**config.mk**
```make
export PLATFORM = asap7
export DESIGN_NAME = gen_gamma_encoder
export DESIGN_NICKNAME = d
export VERILOG_FILES = /design/src/rtl/gen_gamma_pkg.sv /design/src/rtl/gen_gamma_core.sv /design/src/rtl/gen_gamma_encoder.sv
export SDC_FILE = /design/constraint.sdc
export NUM_CORES = 1
export LEC_CHECK = 0
export BUFFER_PORTS_ARGS = -buffer_cell BUFx2_ASAP7_75t_R
export CAP_MARGIN = 10
export CORE_MARGIN = 1
export CORE_UTILIZATION = 47
export CORNER = BC
export CTS_CLUSTER_DIAMETER = 30
export DETAILED_ROUTE_END_ITERATION = 10
export GPL_ROUTABILITY_DRIVEN = 0
export PLACE_DENSITY = 0.75
export SETUP_SLACK_MARGIN = 50.0
export SLEW_MARGIN = 0
export SYNTH_ARGS = -nofsm -noshare
export SYNTH_HDL_FRONTEND = slang
export SYNTH_SLANG_ARGS = --single-unit
```
**constraint.sdc**
```tcl
# times in ps, capacitances in fF
create_clock -name clk -period 280 [get_ports clk]
set_clock_uncertainty 15 [all_clocks]
set_input_delay 56 -clock clk [delete_from_list [all_inputs] [get_ports clk]]
set_output_delay 56 -clock clk [all_outputs]
set_load 1 [all_outputs]
```
**src/rtl/gen_gamma_pkg.sv**
```systemverilog
// Shared definitions for the gamma encoder/decoder pair.
package gen_gamma_pkg;

   typedef enum logic [1:0] {
      IDLE   = 2'd0,
      LOADED = 2'd1,
      RUN    = 2'd2
   } gamma_state_t;

   // One gamma step: (g + k) mod 2^size. Operands are carried at 32 bits so
   // both ends of the link can share one function regardless of word width.
   function automatic logic [31:0] gamma_step(input logic [31:0] g,
                                              input logic [31:0] k,
                                              input int unsigned size);
      logic [31:0] mask;
      mask = (size >= 32) ? '1 : ((32'd1 << size) - 32'd1);
      return (g + k) & mask;
   endfunction

endpackage

```
**src/rtl/gen_gamma_core.sv**
```systemverilog
// Key and gamma registers with the step adder; load restarts the sequence
// at the seed, advance moves gamma one step along.
module gen_gamma_core
   import gen_gamma_pkg::*;
#(
   parameter int unsigned SIZE = 8
) (
   input  logic            clk,
   input  logic            rst,
   input  logic            load,
   input  logic            advance,
   input  logic [SIZE-1:0] nk,
   output logic [SIZE-1:0] k,
   output logic [SIZE-1:0] g
);

   logic [SIZE-1:0] k_q, k_d;
   logic [SIZE-1:0] g_q, g_d;

   // Next key/gamma: load has priority over advance.
   always_comb begin
      k_d = k_q;
      g_d = g_q;
      if (load) begin
         k_d = nk;
         g_d = nk;
      end else if (advance) begin
         g_d = SIZE'(gamma_step(32'(g_q), 32'(k_q), SIZE));
      end
   end

   // Key/gamma state registers.
   always_ff @(posedge clk or posedge rst) begin
      if (rst) begin
         k_q <= '0;
         g_q <= '0;
      end else begin
         k_q <= k_d;
         g_q <= g_d;
      end
   end

   assign k = k_q;
   assign g = g_q;

endmodule

```
**src/rtl/gen_gamma_encoder.sv**
```systemverilog
// Additive gamma encoder: md = pd + gamma with carry kept, valid/ready on
// both sides, single output register.
module gen_gamma_encoder
   import gen_gamma_pkg::*;
#(
   parameter int unsigned SIZE = 8
) (
   input  logic            clk,
   input  logic            rst,
   input  logic            set0,
   input  logic            set1,
   input  logic [SIZE-1:0] nk,
   input  logic [SIZE-1:0] pd,
   input  logic            pd_valid,
   output logic            pd_ready,
   output logic [SIZE:0]   md,
   output logic            md_valid,
   input  logic            md_ready,
   output logic [SIZE-1:0] word_cnt,
   output logic            busy
);

   gamma_state_t    state_q, state_d;
   logic [SIZE:0]   md_q, md_d;
   logic            md_valid_q, md_valid_d;
   logic [SIZE-1:0] word_cnt_q, word_cnt_d;
   logic [SIZE-1:0] k_cur;
   logic [SIZE-1:0] g_cur;
   logic            accept;

   gen_gamma_core #(.SIZE(SIZE)) u_core (
      .clk     (clk),
      .rst     (rst),
      .load    (set0),
      .advance (accept),
      .nk      (nk),
      .k       (k_cur),
      .g       (g_cur)
   );

   // Input handshake: only in RUN, never during a key load, and only when
   // the output register is empty or draining this cycle.
   always_comb begin
      pd_ready = (state_q == RUN) && !set0 && (!md_valid_q || md_ready);
      accept   = pd_valid && pd_ready;
   end

   // Next state: set0 reloads from any state and wins over set1.
   always_comb begin
      state_d = state_q;
      if (set0) begin
         state_d = LOADED;
      end else begin
         case (state_q)
            IDLE:    state_d = IDLE;
            LOADED:  state_d = set1 ? RUN : LOADED;
            RUN:     state_d = set1 ? RUN : LOADED;
            default: state_d = IDLE;
         endcase
      end
   end

   // Output register, valid flag and word counter.
   always_comb begin
      md_d       = md_q;
      md_valid_d = md_valid_q;
      word_cnt_d = word_cnt_q;
      if (set0) begin
         md_valid_d = 1'b0;
         word_cnt_d = '0;
      end else if (accept) begin
         md_d       = {1'b0, pd} + {1'b0, g_cur};
         md_valid_d = 1'b1;
         word_cnt_d = word_cnt_q + SIZE'(1);
      end else if (md_valid_q && md_ready) begin
         md_valid_d = 1'b0;
      end
   end

   // State and output registers.
   always_ff @(posedge clk or posedge rst) begin
      if (rst) begin
         state_q    <= IDLE;
         md_q       <= '0;
         md_valid_q <= 1'b0;
         word_cnt_q <= '0;
      end else begin
         state_q    <= state_d;
         md_q       <= md_d;
         md_valid_q <= md_valid_d;
         word_cnt_q <= word_cnt_d;
      end
   end

   assign md       = md_q;
   assign md_valid = md_valid_q;
   assign word_cnt = word_cnt_q;
   assign busy     = (state_q == RUN);

endmodule
```
==> impl_metrics.json <==
{
  "ys.warnings.count": 1,
  "wirelength_um": 656,
  "start_util_pct": 47.8,
  "cts_max_path_buffers": 2,
  "area_growth_pct": 22.6,
  "slew_headroom_pct": 74.0,
  "tightestPinTransition_ps": 83.2,
  "cts_tree": "done",
  "netlist_instances": 260,
  "drive_gt1_share_pct": 42.1,
  "hold_viol_final": 0,
  "crit_arrival_ps": 252,
  "p_leak_uw": 0.0232,
  "outcome": "completed",
  "core_area_um2": 75.1,
  "whs_endpoint": "state_q[1]",
  "fin_setup_tns_ps": 0,
  "power_density_nw_per_um2": 11900,
  "dp_hpwl_um": 489,
  "grt.total_usage_pct": 7.38,
  "r2r_setup_slack_ps": 40,
  "grt_first_pass_wirelength_um": 1080,
  "whs_path_depth": 2,
  "design.die.area_um2": 115,
  "netlist_area_um2": 35.9,
  "setup_viol": 0,
  "hold_path_class": "in2reg",
  "critPathCaptureType": "flop",
  "ys_seq_elements": 36,
  "grt_pass1_vias": 2439,
  "vias_per_cell": 6.12,
  "cts-root-buf": "BUFx2",
  "cp-start-kind": "flop",
  "drt_first_pass_iters": 4,
  "numCtsBuffers": 5,
  "port_buffers": 41,
  "synth_cell_types": 35,
  "drc_errors": 0,
  "pre_cts_slack_ps": 33.3,
  "path_clk_slew_ps": 29,
  "final.setup.worst_slack_ps": 40.2,
  "synth_flop_cell": "DFFASRHQNx1",
  "slew_viol_final": 0,
  "routedWlPerCell_um": 1.59,
  "avgSynthCellArea_um2": 0.138,
  "cp.required_ps": 292,
  "grt_max_degree": 37,
  "diodes": 0,
  "clk_latency_ps": 40,
  "fmax_mhz": 4170,
  "critPathKind": "reg2reg",
  "ys_seq_area_share_pct": 38.0,
  "fp.dieH_um": 10.7,
  "ctsHtreeMaxLevel": 2,
  "rsz0062_at_grt": "yes",
  "final_nets": 372,
  "nFillCells": 427,
  "ant_nets": 0,
  "worst_r2r_path_depth": 8,
  "dr_total_vias": 2529,
  "min_from": "set1",
  "grt.overflow.total": 0,
  "path_max_fanout": 4,
  "io_pins": 42,
  "cts_sinks": 36,
  "ir_drop_uv": 3440,
  "finalCriticalPeriod_ps": 240,
  "async_flop_share_pct": 100,
  "maxCapViolCount": 0,
  "post-route-period-util_pct": 85.6,
  "worst_r2r_endpoint": "u_core.g[6]",
  "rows": 32,
  "rr_startpoint": "u_core.g[0]",
  "drt-initial-drc-count": 65,
  "die_w_um": 10.7
}
[area by class of cell]
type                       instances  area, um2  area share, %
multi-input combinational        170       19.7           44.6
sequential                        36       13.6           31.0
timing repair buffer              61       4.91           11.2
tap                               64       1.87           4.24
inverter                          38       1.74           3.94
tie                               36       1.57           3.58
clock buffer                       5      0.365          0.828
clock inverter                     3      0.277          0.629
[synth_stat cells, drive strengths merged (7+ instances only)]
master      n  area (um2)
INV        38        1.66
DFFASRHQN  36        13.6
NAND2      21        1.84
AO21       16        1.40
AND2       15        1.37
BUF        15        1.12
NOR2       13        1.14
OA21       12        1.22
OR2        10       0.875
XNOR2      10        1.62
XOR2       10        1.60
MAJ         8        1.05
AO22        7       0.919
[flip-flops by register name, indices dropped and copies added, names as in the netlist]
register / cells
md: 9
md_valid: 1
state_q: 2
u_core.g: 8
u_core.k: 8
word_cnt: 8
[power breakdown]
group          switching, uW  total, uW  internal, uW  leakage (uW)
clock                   76.8        109          32.3      0.000429
combinational           93.6        216           123        0.0187
sequential              21.5        199           177       0.00405
total                    192        524           332        0.0232
[cells by family after synthesis]
group | count (synthesis) | synth area share, %
other | 1 | 0.122
AO/OA/AOI/OAI | 63 | 21.4
AND/OR/NAND/NOR | 77 | 19.7
flip-flops | 36 | 38.0
adder cells (fa/ha/maj) | 10 | 4.06
buffers and inverters | 53 | 7.75
XOR/XNOR | 20 | 8.97
[how the worst max path moves through the flow]
stage | slack [ps] | start | cells after the start | to
floorplan | 45 | pd_valid | 7 | word_cnt[7]
global placement | 34 | pd_valid | 7 | word_cnt[3]
detailed placement | 33 | pd_valid | 7 | word_cnt[3]
CTS | 42 | u_core.g[0] | 8 | u_core.g[6]
global route | 35 | u_core.g[0] | 9 | md[6]
finish | 40 | u_core.g[0] | 8 | u_core.g[6]
[stage by stage]
stage               total power, uW  std cells  utilization, %  cell area (um2)  hold WS (ps)
global route                    544        413            58.6             44.0          5.83
finish                          524        413            58.6             44.0          8.63
floorplan                       368        295               -             37.5          28.5
global placement                402        389            55.4             41.6          30.4
detailed placement              405        389            55.4             41.6          32.5
CTS                             521        408            57.6             43.2          7.69
[cells in the final DEF (no fill, tap or decap), types with 6 or more instances in the layout]
| master | synthesis | routed |
|---|---|---|
| OR2x2 | 10 | 10 |
| AND2x2 | 14 | 14 |
| OAI21x1 | 6 | 6 |
| AO21x1 | 16 | 16 |
| AND3x1 | 6 | 6 |
| XOR2x2 | 10 | 10 |
| XNOR2x2 | 9 | 9 |
| OA21x2 | 12 | 12 |
| NAND2x1 | 21 | 21 |
| BUFx2 | 13 | 46 |
| TIEHIx1 | 1 | 36 |
| INVx1 | 38 | 36 |
| DFFASRHQNx1 | 36 | 36 |
| MAJx2 | 8 | 8 |
| NOR2x1 | 13 | 13 |
| BUFx3 | 2 | 17 |
[critical path, cell delays in order (launching register included)]
cell and delay (ps):
DFFASRHQNx1 55, NOR2x1 15, FAx1 21, MAJx2 27, OA221x2 24, OR2x2 17
XNOR2x2 22, AO21x1 14, AO221x1 17
[what timing repair did]
action	in CTS	in global routing
hold endpoints to repair	0	0
hold buffers	0	0
gates resized for setup	1	8
pin swaps	4	5
setup buffers	11	5
endpoints found under the setup margin	6	9
[routing by layer]
metal	vias up	GRT usage [%]	routed length, um
M4	29	2.26	50
M2	1397	15.9	243
M6	0	0	0
M3	105	15.6	339
M1	998	-	-
M5	0	2.16	23
M7	-	0	0
Note: power is estimated with default switching activity, not from simulation.
